**src/rtl/gray_counter.sv**
```systemverilog
// gray_counter: binary-state Gray counter with enable, up/down, synchronous load,
// wrap-or-saturate ends, a registered binary mirror and a terminal-count pulse.
// Each step changes a single bit of out. A load can change several bits.
module gray_counter #(
  parameter int DATA_WIDTH = 4,
  parameter bit SATURATE   = 1'b0
) (
  input  logic                  clk,
  input  logic                  reset,
  input  logic                  en,
  input  logic                  up,
  input  logic                  load,
  input  logic [DATA_WIDTH-1:0] load_val,
  output logic [DATA_WIDTH-1:0] out,
  output logic [DATA_WIDTH-1:0] bin,
  output logic                  wrap
);

  localparam logic [DATA_WIDTH-1:0] MAXV = '1;
  localparam logic [DATA_WIDTH-1:0] ONE  = DATA_WIDTH'(1);

  typedef struct packed {
    logic [DATA_WIDTH-1:0] b;
    logic                  wrap;
  } nxt_t;

  logic [DATA_WIDTH-1:0] b;
  nxt_t                  nxt;

  // next binary state and wrap flag; priority is load > en > hold
  always_comb begin
    nxt.b    = b;
    nxt.wrap = 1'b0;
    if (load) begin
      nxt.b = load_val;
    end else if (en) begin
      if (up) begin
        if (b != MAXV)     nxt.b = b + ONE;
        else if (!SATURATE) begin
          nxt.b    = '0;
          nxt.wrap = 1'b1;
        end
      end else begin
        if (b != '0)       nxt.b = b - ONE;
        else if (!SATURATE) begin
          nxt.b    = MAXV;
          nxt.wrap = 1'b1;
        end
      end
    end
  end

  // binary and Gray images are registered from the same next value, so they always agree
  always_ff @(posedge clk or posedge reset) begin
    if (reset) begin
      b    <= '0;
      out  <= '0;
      wrap <= 1'b0;
    end else begin
      b    <= nxt.b;
      out  <= nxt.b ^ (nxt.b >> 1);
      wrap <= nxt.wrap;
    end
  end

  assign bin = b;

endmodule
```
**config.mk**
```make
export PLATFORM = ihp-sg13g2
export DESIGN_NAME = gray_counter
export DESIGN_NICKNAME = d
export VERILOG_FILES = /design/src/rtl/gray_counter.sv
export SDC_FILE = /design/constraint.sdc
export NUM_CORES = 1
export LEC_CHECK = 0
export BUFFER_PORTS_ARGS = -buffer_cell sg13g2_buf_2
export CORE_AREA = 18 18 81 84
export CTS_CLUSTER_DIAMETER = 60
export DETAILED_ROUTE_END_ITERATION = 10
export DIE_AREA = 0 0 99 102
export PLACE_DENSITY = 0.47
export RECOVER_POWER = 100
export SETUP_SLACK_MARGIN = 0.5
export SLEW_MARGIN = 10
export SYNTH_ARGS = -nofsm -noshare
export SYNTH_HDL_FRONTEND = slang
export SYNTH_SLANG_ARGS = --single-unit
```
**constraint.sdc**
```tcl
create_clock -name clk -period 1.2 [get_ports clk]
set_input_delay 0.12 -clock clk [delete_from_list [all_inputs] [get_ports clk]]
set_output_delay 0.12 -clock clk [all_outputs]
set_load 0.1 [all_outputs]
```
==> reports/summary.json, run 1 <==
{
  "synthesis": {
    "synth.lib_cells_used.distinct": 15,
    "yosys_warnings": 1,
    "netlist.area_leader.share_pct": 51.92,
    "postSynthNetCount": 47,
    "synth_sequential_area_ratio_pct": 51.92,
    "synth.ff_latch_count": 8,
    "synth_area_per_cell_um2": 19.86,
    "area_contributors_post_synth": "dfrbpq_1 52%, xor2_1 9.6%, xnor2_1 7.7%",
    "netlist_area_um2": 754.8,
    "cell_type_with_the_highest_aggregate_area_in_the_netlist": "dfrbpq_1",
    "synthCells": 38
  },
  "drt": {
    "vias": 316,
    "drt-total-wl_um": 1574,
    "detail_route.vias_per_cell": 4.862,
    "routedWlPerCell_um": 24.22,
    "drc_errors": 0,
    "wirelength_metal2_um": 823,
    "drt_first_pass_iters": 3,
    "detailroute.wirelength.metal3_um": 750,
    "first_iter_violations": 33,
    "detail-route-antenna-nets": 0,
    "dr_wl_metal4_um": 0
  },
  "sta": {
    "holdWs_ps": 156.4,
    "fin_ws_ps": 220.5,
    "timing_worst_slew_pin_value_ps": 426.3,
    "setup_viol_count_final": 0,
    "maxSlewViolCount": 0,
    "final_setup_tns_ps": 0,
    "max_freq_mhz": 1021,
    "fin_skew_ps": 1.609,
    "final.period_utilization_pct": 81.62,
    "timing.max_slew.rel_slack_pct": 83.00,
    "rsz0062_at_grt": "yes",
    "hold_viol_final": 0,
    "drv_fanout": 0,
    "period_needed_ps": 979.5
  },
  "setup_path": {
    "arrival_ps": 1020,
    "setup.worst_path.start_class": "register",
    "r2r_end": "out[2]$_DFF_PP0_",
    "worstSetupEndpointType": "register",
    "timing.rr.start": "bin[1]$_DFF_PP0_",
    "cp_data_required_time_ps": 1240,
    "r2r_slack_ps": 220,
    "timing.setup.critical_path_class": "reg2reg",
    "timing.reg2reg.worst_path_depth": 5,
    "timing.critical_path.fanout_max": 6
  },
  "power_and_ir_drop": {
    "p_clk_share_pct": 11.5,
    "relative_contribution_of_sequential_cells_to_total_power_pct": 48.5,
    "fraction_of_power_spent_switching_nets_pct": 37.06,
    "pwr_density_cell_mw_per_mm2": 901.8,
    "power.leakage_uw": 0.1886,
    "peak_ir_drop_on_the_vdd_network_mv": 3.541,
    "total_switching_power_uw": 339.6,
    "comb_power_share_pct": 40.0,
    "internal_power_uw": 576.5
  },
  "job": {
    "max_cap_violations": 0
  },
  "cts": {
    "clk_sinks": 8,
    "cts_hold_buffers": 0,
    "cts_max_path_buffers": 2,
    "clock-root-buffer": "buf_2",
    "numCtsBuffers": 3,
    "tritoncts": "done",
    "clkLatencyLatePin_ps": 150,
    "cts.reportedPaths.clkPinSlew_ps": 50,
    "cts_max_level": 1
  },
  "grt": {
    "grt_pass1_wl_um": 2412,
    "initial_antenna_violation_count": 0,
    "gr-usage-all-layers_pct": 2.347,
    "first_global_vias": 352,
    "pin_count_of_the_biggest_net_entering_global_routing": 9,
    "grt-ovfl-total": 0
  },
  "min_path": {
    "hold_depth": 3,
    "timing.hold.worst_endpoint": "wrap$_DFF_PP0_",
    "timing.hold.worst.class": "in2reg",
    "hp-start": "en"
  },
  "placed_design": {
    "gp_congestion": 0.4722,
    "io_buffer_count": 17,
    "placedCellCount": 53,
    "pre_cts_slack_ps": 243.9
  },
  "floorplanning": {
    "rows": 17,
    "coreArea_mm2": 0.004010,
    "floorplan.initialDensity_pct": 18.82,
    "tapcell.inserted": 0,
    "floorplan_die_width_um": 99,
    "die-height_um": 102,
    "pin_count": 18,
    "fp.dieArea_mm2": 0.01010
  },
  "final_layout": {
    "final_core_density_pct": 25.34,
    "layout-area-overhead-vs-synth_pct": 34.61,
    "design.final.nets": 76,
    "antenna_cells": 0,
    "final_cells": 65,
    "final_layout_size_suffix_gt1_share_pct": 26.15,
    "final.fill_count": 293
  },
  "status": {
    "outcome": "finished clean"
  }
}
cell usage in the layout, fill, tap and decap left out:
master    instances
dfrbpq_1          7
inv_1             1
xnor2_1           4
buf_2            12
nor3_1            1
nand2b_1          2
o21ai_1           4
a21oi_1           1
buf_8             3
nand2_1           4
xor2_1            5
and3_1            1
buf_1            14
and4_1            1
nor4_2            1
dfrbpq_2          1
mux2_1            3
worst max-delay path by stage:
stage | endpoint | startpoint | slack [ps] | cells past startpoint
after detailed placement | out[2]$_DFF_PP0_ | bin[0]$_DFF_PP0_ | 240 | 5
after global placement | out[2]$_DFF_PP0_ | bin[1]$_DFF_PP0_ | 230 | 5
after floorplan | out[2]$_DFF_PP0_ | bin[0]$_DFF_PP0_ | 100 | 5
after CTS | out[1]$_DFF_PP0_ | bin[1]$_DFF_PP0_ | 250 | 5
after global routing | out[2]$_DFF_PP0_ | bin[1]$_DFF_PP0_ | 140 | 5
final | out[2]$_DFF_PP0_ | bin[1]$_DFF_PP0_ | 220 | 5
per-layer routing:
| metal | GRT usage, % | part of all wire, % |
|---|---|---|
| Metal5 | 0 | 0 |
| Metal4 | 0 | 0 |
| Metal3 | 4.125 | 48 |
| Metal2 | 5.360 | 52 |
through the flow:
stage	power (uW)	cell area, um^2
final	916.3	1016
after global routing	960.1	1016
after CTS	944.2	1038
after detailed placement	793.1	894.5
after global placement	794.7	894.5
after floorplan	725.7	763.9
cell families after synthesis:
logic type / synth area share, %
and+or+nand+nor: 13.94
xor gates and xnor gates: 17.31
muxes: 7.212
buffers and inverters: 3.606
AOI/OAI and AO/OA: 6.010
DFF: 51.92
synth_stat cells:
library cell and number:
xor2_1 5, and3_1 1, nand2b_1 2, a21oi_1 1
buf_4 1, o21ai_1 4, and4_1 1, nand2_1 4
dfrbpq_1 8, mux2_1 3, nor3_1 1, buf_1 1
nor4_2 1, inv_1 1, xnor2_1 4
critical path: stages (launching register included):
cell and delay [ps]:
dfrbpq_1 230, and4_1 190, o21ai_1 80, xnor2_1 130, xor2_1 120, mux2_1 120
state kept, by name, summed over array words and instances, names as in the netlist:
name and flops:
wrap 1, bin 4, out 3
power by group through the flow:
stage	clock [uW]	sequential, uW	combinational, uW
after global routing	126	448	387
after CTS	109	448	387
final	106	444	366
after detailed placement	0	456	337
after global placement	0	456	338
after floorplan	0	633	93.1
layout make-up:
| cell class | count | area [um^2] | share of cell area (%) |
|---|---|---|---|
| clock buffer | 3 | 27.22 | 2.679 |
| inverter | 1 | 5.443 | 0.5357 |
| multi-input combinational | 27 | 335.7 | 33.04 |
| sequential | 8 | 393.7 | 38.75 |
| timing repair buffer | 26 | 254.0 | 25.00 |
timing repair:
item | CTS | global route
resized for setup | 10 | 4
setup endpoints to repair | 11 | 15
pin swaps | 8 | 2
setup buffers | 8 | 1
Power figures use the tool's default switching activity.
==> run 2: changes to the inputs <==
ABC_AREA = 1   (was default)
PLACE_DENSITY = 0.49   (was 0.47)
clock period = 1 ns   (was 1.2 ns; I/O delays follow)
==> run 2 against run 1 <==
Net effect:
- sequential power up 14%
- worst setup slack worse by 140 ps
- critical path depth up 4
- via count up 41%
- non-clock buffer count up 1
- largest power group unchanged
- fmax up 6.4%
- combinational power up 20%
- highest routed layer is now Metal4
- critical path type unchanged
- wire length up 18%
- hold slack worse by 24 ps
- utilization up 8.0 points
==> reports/summary.json, run 2 <==
{
  "synthesis": {
    "netlist_area": {"value": 843.7, "unit": "um^2", "change": "+12%"},
    "netlist.area_leader.share": {"value": 46.45, "unit": "%", "change": "-5.5 points"},
    "synthCells": {"value": 58, "change": "+53%"},
    "dominantRegCellSynth": "dfrbpq_1",
    "synth_area_per_cell": {"value": 14.55, "unit": "um^2", "change": "-27%"},
    "yosys_warnings": {"value": 1, "change": "unchanged"},
    "synth_top_cells_by_count": "8 x dfrbpq_1, 8 x inv_1, 7 x nand2_2, 7 x nand3_1, 6 x nand2_1",
    "cell_type_with_the_highest_aggregate_area_in_the_netlist": "dfrbpq_1",
    "postSynthNetCount": {"value": 67, "change": "+43%"},
    "synth.lib_cells_used.distinct": {"value": 18, "change": "+3"},
    "synth.ff_latch_count": {"value": 8, "change": "unchanged"},
    "area_contributors_post_synth": "dfrbpq_1 46%, nand2_2 9.0%, nand3_1 7.5%",
    "synth_sequential_area_ratio": {"value": 46.45, "unit": "%", "change": "-5.5 points"}
  },
  "power_and_ir_drop": {
    "total_switching_power": {"value": 357.2, "unit": "uW", "change": "+5.2%"},
    "internal_power": {"value": 716.2, "unit": "uW", "change": "+24%"},
    "comb_power_share": {"value": 41.1, "unit": "%", "change": "+1.1 points"},
    "fraction_of_power_spent_switching_nets": {"value": 33.27, "unit": "%", "change": "-3.8 points"},
    "pwr_density_cell": {"value": 804.0, "unit": "mW/mm^2", "change": "-11%"},
    "p_clk_share": {"value": 11.8, "unit": "%", "change": "+0.3 points"},
    "peak_ir_drop_on_the_vdd_network": {"value": 4.648, "unit": "mV", "change": "+31%"},
    "power.leakage": {"value": 0.1760, "unit": "uW", "change": "-6.7%"},
    "relative_contribution_of_sequential_cells_to_total_power": {"value": 47.1, "unit": "%", "change": "-1.4 points"}
  },
  "final_layout": {
    "design.final.nets": {"value": 98, "change": "+29%"},
    "final_layout_size_suffix_gt1_share": {"value": 47.13, "unit": "%", "change": "+21 points"},
    "flip_flop_count_of_the_largest_register_after_layout": {"value": 4, "change": "unchanged"},
    "layout-area-overhead-vs-synth_pct": 58.28,
    "antenna_cells": {"value": 0, "change": "unchanged"},
    "final_design_area_no_fill": {"value": 0.001335, "unit": "mm^2", "change": "+31%"},
    "final_common_cell": "buf_2",
    "layout.cells.most_common_list": "12 x buf_2, 11 x buf_1, 7 x inv_1, 7 x nand3_1, 7 x nand2_2"
  },
  "grt": {
    "grt-ovfl-total": {"value": 0, "change": "unchanged"},
    "initial_antenna_violation_count": {"value": 0, "change": "unchanged"},
    "gr-usage-all-layers": {"value": 2.816, "unit": "%", "change": "+0.47 points"},
    "pin_count_of_the_biggest_net_entering_global_routing": {"value": 9, "change": "unchanged"},
    "grt_pass1_wl": {"value": 3024, "unit": "um", "change": "+25%"},
    "first_global_vias": {"value": 481, "change": "+37%"}
  },
  "sta": {
    "hold_viol_final": {"value": 0, "change": "unchanged"},
    "final.period_utilization": {"value": 92.07, "unit": "%", "change": "+10 points"},
    "fin_skew": {"value": 0.5217, "unit": "ps", "change": "-1.088 ps"},
    "maxSlewViolCount": {"value": 0, "change": "unchanged"},
    "setup_viol_count_final": {"value": 0, "change": "unchanged"},
    "timing.max_slew.rel_slack": {"value": 82.80, "unit": "%", "change": "-0.20 points"},
    "holdWs": {"value": 132.7, "unit": "ps", "change": "-23.71 ps"},
    "rsz0062_at_grt": "yes",
    "timing_worst_slew_pin_value": {"value": 431.3, "unit": "ps", "change": "+4.953 ps"},
    "drv_fanout": {"value": 0, "change": "unchanged"},
    "max_freq": {"value": 1086, "unit": "MHz", "change": "+6.4%"},
    "period_needed": {"value": 920.7, "unit": "ps", "change": "-58.82 ps"}
  },
  "floorplanning": {
    "pin_count": {"value": 18, "change": "unchanged"},
    "tapcell.inserted": {"value": 0, "change": "unchanged"},
    "coreArea": {"value": 0.004010, "unit": "mm^2", "change": "unchanged"},
    "die-height": {"value": 102, "unit": "um", "change": "unchanged"},
    "rows": {"value": 17, "change": "unchanged"},
    "floorplan_die_width": {"value": 99, "unit": "um", "change": "unchanged"},
    "fp.dieArea": {"value": 0.01010, "unit": "mm^2", "change": "unchanged"},
    "floorplan.initialDensity": {"value": 21.04, "unit": "%", "change": "+2.2 points"}
  },
  "cts": {
    "cts_max_path_buffers": {"value": 2, "change": "unchanged"},
    "cts_max_level": {"value": 1, "change": "unchanged"},
    "numCtsBuffers": {"value": 3, "change": "unchanged"},
    "tritoncts": "done",
    "cts_hold_buffers": {"value": 0, "change": "unchanged"},
    "clk_sinks": {"value": 8, "change": "unchanged"},
    "clock-root-buffer": "buf_2",
    "clkLatencyLatePin": {"value": 150, "unit": "ps", "change": "about the same"},
    "cts.reportedPaths.clkPinSlew": {"value": 50, "unit": "ps", "change": "about the same"}
  },
  "drt": {
    "vias": {"value": 446, "change": "+41%"},
    "wirelength_metal2": {"value": 1112, "unit": "um", "change": "+35%"},
    "routedWlPerCell": {"value": 21.36, "unit": "um", "change": "-12%"},
    "dr_wl_metal4": {"value": 17, "unit": "um", "change": "+17 um"},
    "drt-total-wl": {"value": 1858, "unit": "um", "change": "+18%"},
    "detail-route-antenna-nets": {"value": 0, "change": "unchanged"},
    "detail_route.vias_per_cell": {"value": 5.126, "change": "+5.4%"},
    "first_iter_violations": {"value": 45, "change": "+36%"},
    "drt_first_pass_iters": {"value": 3, "change": "unchanged"},
    "drc_errors": {"value": 0, "change": "unchanged"},
    "detailroute.wirelength.metal3": {"value": 728, "unit": "um", "change": "-2.9%"}
  },
  "setup_path": {
    "setup.worst_path.start_class": "register",
    "timing.setup.critical_path_class": "reg2reg",
    "timing.rr.start": "bin[0]$_DFF_PP0_",
    "arrival": {"value": 960, "unit": "ps", "change": "-60 ps"},
    "cp-startpoint": "bin[0]$_DFF_PP0_",
    "cp_data_required_time": {"value": 1040, "unit": "ps", "change": "-200 ps"},
    "worstSetupEndpointType": "register",
    "timing.critical_path.fanout_max": {"value": 5, "change": "-1"}
  },
  "min_path": {
    "hp-start": "load",
    "timing.hold.worst.class": "in2reg"
  },
  "placed_design": {
    "detailedPlacementHpwl_um": 1417,
    "gp_congestion": {"value": 0.4785, "change": "+1.3%"},
    "io_buffer_count": {"value": 17, "change": "unchanged"},
    "placedInstanceArea": {"value": 0.001011, "unit": "mm^2", "change": "+13%"}
  },
  "status": {
    "outcome": "finished clean"
  },
  "job": {
    "max_cap_violations": {"value": 0, "change": "unchanged"}
  }
}
-- run 2: cell types whose count changed in the layout (fill, tap and decap cells not counted), sizes merged, moves of 2 or more --
cell,previous run,this run
nand2,4,13
inv,1,9
nand3,0,7
xor2,5,0
a21oi,1,5
nor2,0,4
mux2,3,0
o21ai,4,2
-- run 2: what timing repair did --
item                       in CTS  in global routing
pin swaps                       4                  2
setup endpoints to repair      17                 17
setup buffers                   7                  3
gates resized for setup        24                 10
-- run 2: power groups by stage --
| stage | clock [uW] | combinational (uW) | sequential, uW |
|---|---|---|---|
| floorplan | 0 | 96.2 | 672 |
| global placement | 0 | 321 | 517 |
| detailed placement | 0 | 322 | 517 |
| CTS | 132 | 457 | 516 |
| global route | 144 | 464 | 509 |
| finish | 127 | 441 | 506 |
-- run 2: stage by stage --
step	total power, uW	cells	setup WS [ps]	utilization [%]	TNS, ps
final	1074	87	79.32	33.30	0
after global routing	1117	87	4.143	33.30	0
after CTS	1105	84	108.7	32.99	0
after detailed placement	838.8	74	100.7	25.20	0
after global placement	837.8	74	104.0	25.20	0
after floorplan	768.3	58	-15.28	-	-15.28
-- run 2: final cells by class --
| type | count | area [um^2] |
|---|---|---|
| clock buffers | 3 | 27.22 |
| fillers | 277 | 2674 |
| inverters | 9 | 52.62 |
| multi-input cells | 40 | 417.3 |
| flip-flops and latches | 8 | 402.8 |
| repair buffers | 27 | 435.5 |
-- run 2: cells by family after synthesis --
logic type	share of synthesized area, %
and+or+nand+nor	32.69
buffers and inverters	6.882
DFF	46.45
AOI/OAI and AO/OA	8.817
xor gates and xnor gates	5.161
-- run 2: final timing paths --
check | to | slack (ps) | cells past startpoint
max in group asynchronous | wrap$_DFF_PP0_ | 640 | 2
hold / removal | wrap$_DFF_PP0_ | 130 | 2
setup / recovery | out[2]$_DFF_PP0_ | 80 | 9
setup reg to reg | out[2]$_DFF_PP0_ | 80 | 9
hold reg to reg | wrap$_DFF_PP0_ | 410 | 3
min in group asynchronous | out[2]$_DFF_PP0_ | 340 | 2
-- run 2: critical path, cell delays in order (launching register included) --
cell and delay, ps:
dfrbpq_2 210, nor2_2 80, nand3_1 100, nand2_1 90, nand2_2 70, nand2_1 40
nand3_1 70, nand2_1 50, nand2_1 60, nand2_2 40
-- run 2: layer usage --
layer | global-route usage (%) | part of all wire, % | vias up
Metal1 | - | - | 248
Metal2 | 7.240 | 60 | 192
Metal3 | 4.311 | 39 | 6
Metal4 | 0 | 0.91 | 0
Metal5 | 0 | 0 | -
==> run 3: changes to the inputs <==
CORE_AREA = 24 24 87 90   (was 18 18 81 84)
DIE_AREA = 0 0 111 114   (was 0 0 99 102)
==> run 3 against run 2 <==
Net effect:
- count of clock-buffer cells in the layout unchanged
- global-route usage shrank 0.59 points
- wire length up 1.8%
- critical path depth fell by 3
- die area increased by 25%
- utilization up 1.4 points
- first-iteration DRC count is 51% lower
- non-clock buffer count down 1
- cell count fell by 1.1%
==> reports/summary.json, run 3 (synthesis results as in run 2) <==
{
  "floorplanning": {
    "floorplan_die_width": {"value": 111, "unit": "um", "change": "+12%"},
    "die-height": {"value": 114, "unit": "um", "change": "+12%"},
    "coreArea": {"value": 0.003803, "unit": "mm^2", "change": "-5.2%"},
    "tapcell.inserted": {"value": 0, "change": "unchanged"},
    "pin_count": {"value": 18, "change": "unchanged"},
    "rows": {"value": 16, "change": "-1"},
    "fp.dieArea": {"value": 0.01265, "unit": "mm^2", "change": "+25%"},
    "floorplan.initialDensity": {"value": 22.19, "unit": "%", "change": "+1.1 points"}
  },
  "sta": {
    "setup_viol_count_final": {"value": 0, "change": "unchanged"},
    "fin_skew": {"value": 5.584, "unit": "ps", "change": "+5.062 ps"},
    "timing.max_slew.rel_slack": {"value": 83.07, "unit": "%", "change": "+0.27 points"},
    "period_needed": {"value": 911.7, "unit": "ps", "change": "-9.004 ps"},
    "timing_worst_slew_pin_value": {"value": 424.5, "unit": "ps", "change": "-6.750 ps"},
    "max_freq": {"value": 1097, "unit": "MHz", "change": "+0.99%"},
    "rsz0062_at_grt": "yes",
    "final.period_utilization": {"value": 91.17, "unit": "%", "change": "-0.90 points"},
    "drv_fanout": {"value": 0, "change": "unchanged"},
    "hold_viol_final": {"value": 0, "change": "unchanged"},
    "maxSlewViolCount": {"value": 0, "change": "unchanged"},
    "holdWs": {"value": 128.1, "unit": "ps", "change": "-4.568 ps"}
  },
  "setup_path": {
    "timing.critical_path.fanout_max": {"value": 4, "change": "-1"},
    "timing.critical_path.slowest_stage_cell": "dfrbpq_2",
    "arrival": {"value": 940, "unit": "ps", "change": "-20 ps"},
    "timing.setup.critical_path_class": "reg2reg",
    "worstSetupEndpointType": "register",
    "crit_chain": "nor2_2 > nor2_2 > o21ai_1 > nand3_1 > o21ai_1 > xnor2_1",
    "cp_data_required_time": {"value": 1020, "unit": "ps", "change": "-20 ps"},
    "setup.worst_path.start_class": "register",
    "timing.critical_path.slowest_cell_delay": {"value": 210, "unit": "ps", "change": "about the same"}
  },
  "final_layout": {
    "layout.cells.most_common_list": "12 x buf_2, 9 x nand2_2, 9 x buf_1",
    "layout-area-overhead-vs-synth_pct": 56.56,
    "design.final.nets": {"value": 97, "change": "-1.0%"},
    "flip_flop_count_of_the_largest_register_after_layout": {"value": 4, "change": "unchanged"},
    "antenna_cells": {"value": 0, "change": "unchanged"},
    "final_layout_size_suffix_gt1_share": {"value": 51.16, "unit": "%", "change": "+4.0 points"},
    "final_cells": {"value": 86, "change": "-1.1%"},
    "final_common_cell": "buf_2"
  },
  "drt": {
    "detail-route-antenna-nets": {"value": 0, "change": "unchanged"},
    "detail_route.vias_per_cell": {"value": 4.895, "change": "-4.5%"},
    "dr_wl_metal4": {"value": 0, "unit": "um", "change": "-100%"},
    "vias": {"value": 421, "change": "-5.6%"},
    "drc_errors": {"value": 0, "change": "unchanged"},
    "wirelength_metal2": {"value": 934, "unit": "um", "change": "-16%"},
    "first_iter_violations": {"value": 22, "change": "-51%"},
    "routedWlPerCell": {"value": 21.99, "unit": "um", "change": "+3.0%"},
    "drt-total-wl": {"value": 1891, "unit": "um", "change": "+1.8%"},
    "drt_first_pass_iters": {"value": 2, "change": "-1"},
    "detailroute.wirelength.metal3": {"value": 957, "unit": "um", "change": "+31%"}
  },
  "cts": {
    "cts_hold_buffers": {"value": 0, "change": "unchanged"},
    "numCtsBuffers": {"value": 3, "change": "unchanged"},
    "cts.reportedPaths.clkPinSlew": {"value": 50, "unit": "ps", "change": "about the same"},
    "clk_sinks": {"value": 8, "change": "unchanged"},
    "tritoncts": "done",
    "clkLatencyLatePin": {"value": 150, "unit": "ps", "change": "about the same"},
    "cts_max_path_buffers": {"value": 2, "change": "unchanged"},
    "cts_max_level": {"value": 1, "change": "unchanged"},
    "clock-root-buffer": "buf_2"
  },
  "power_and_ir_drop": {
    "report.power.total": {"value": 1065, "unit": "uW", "change": "-0.83%"},
    "power.leakage": {"value": 0.1650, "unit": "uW", "change": "-6.3%"},
    "peak_ir_drop_on_the_vdd_network": {"value": 3.172, "unit": "mV", "change": "-32%"},
    "pwr_density_cell": {"value": 806.1, "unit": "mW/mm^2", "change": "+0.26%"}
  },
  "grt": {
    "first_global_vias": {"value": 476, "change": "-1.0%"},
    "pin_count_of_the_biggest_net_entering_global_routing": {"value": 9, "change": "unchanged"},
    "gr-usage-all-layers": {"value": 2.227, "unit": "%", "change": "-0.59 points"},
    "grt-ovfl-total": {"value": 0, "change": "unchanged"},
    "grt_pass1_wl": {"value": 2966, "unit": "um", "change": "-1.9%"},
    "initial_antenna_violation_count": {"value": 0, "change": "unchanged"}
  },
  "status": {
    "outcome": "finished clean"
  },
  "min_path": {
    "timing.hold.worst.class": "in2reg"
  },
  "placed_design": {
    "gp_congestion": {"value": 0.5268, "change": "+10%"},
    "placedCellCount": {"value": 74, "change": "unchanged"},
    "detailedPlacementHpwl": {"value": 1522, "unit": "um", "change": "+7.4%"},
    "io_buffer_count": {"value": 17, "change": "unchanged"}
  },
  "job": {
    "max_cap_violations": {"value": 0, "change": "unchanged"}
  }
}
-- run 3: cell types whose count changed in the layout (fill, tap and decap cells not counted), sizes merged --
| cell | before | now |
|---|---|---|
| buf | 30 | 29 |
-- run 3: worst max-delay path, delay by kind of cell, from the launching register on --
kind                      cells  cell delay, ps
AOI/OAI and AO/OA             2             200
and+or+nand+nor               3             240
DFF                           1             210
xor gates and xnor gates      1             140
-- run 3: path summary, 6_finish.rpt --
| kind | start | endpoint | slack, ps | depth (start not counted) |
|---|---|---|---|---|
| min | load | wrap$_DFF_PP0_ | 130 | 2 |
| max reg2reg | bin[0]$_DFF_PP0_ | out[1]$_DFF_PP0_ | 90 | 6 |
| min reg2reg | bin[2]$_DFF_PP0_ | wrap$_DFF_PP0_ | 400 | 2 |
| max | bin[0]$_DFF_PP0_ | out[1]$_DFF_PP0_ | 90 | 6 |
| min in group asynchronous | reset | bin[1]$_DFF_PP0_ | 330 | 2 |
| max in group asynchronous | reset | wrap$_DFF_PP0_ | 640 | 2 |
-- run 3: timing repair --
action                     in CTS  in global routing
pin swaps                       7                  4
setup endpoints to repair      17                 17
setup buffers                   8                  1
resized for setup              33                  3
-- run 3: where the power goes --
| part | internal [uW] | switching (uW) |
|---|---|---|
| Clock | 59.2 | 63.0 |
| Combinational | 167 | 265 |
| Sequential | 490 | 20.2 |
-- run 3: area by class of cell --
cell class	instances	area, um^2
Clock buffer	3	27.22
Fill cell	261	2482
Timing Repair Buffer	26	422.8
Inverter	9	54.43
Sequential cell	8	402.8
Multi-Input combinational cell	40	413.7
-- run 3: metrics by stage --
step	setup slack (ps)	area, um^2	setup TNS (ps)	utilization (%)
2_1_floorplan	-15.28	863.7	-15.28	-
3_3_place_gp	103.4	1011	0	26.57
3_5_place_dp	94.53	1011	0	26.57
4_1_cts	106.0	1377	0	36.21
5_1_grt	-3.014	1321	-3.014	34.73
6_report	88.33	1321	0	34.73
-- run 3: per-layer routing --
layer | global-route usage (%) | vias to the layer above | part of all wire, %
Metal5 | 0 | - | 0
Metal4 | 0 | 0 | 0
Metal3 | 4.064 | 0 | 51
Metal2 | 4.936 | 174 | 49
Metal1 | - | 247 | -
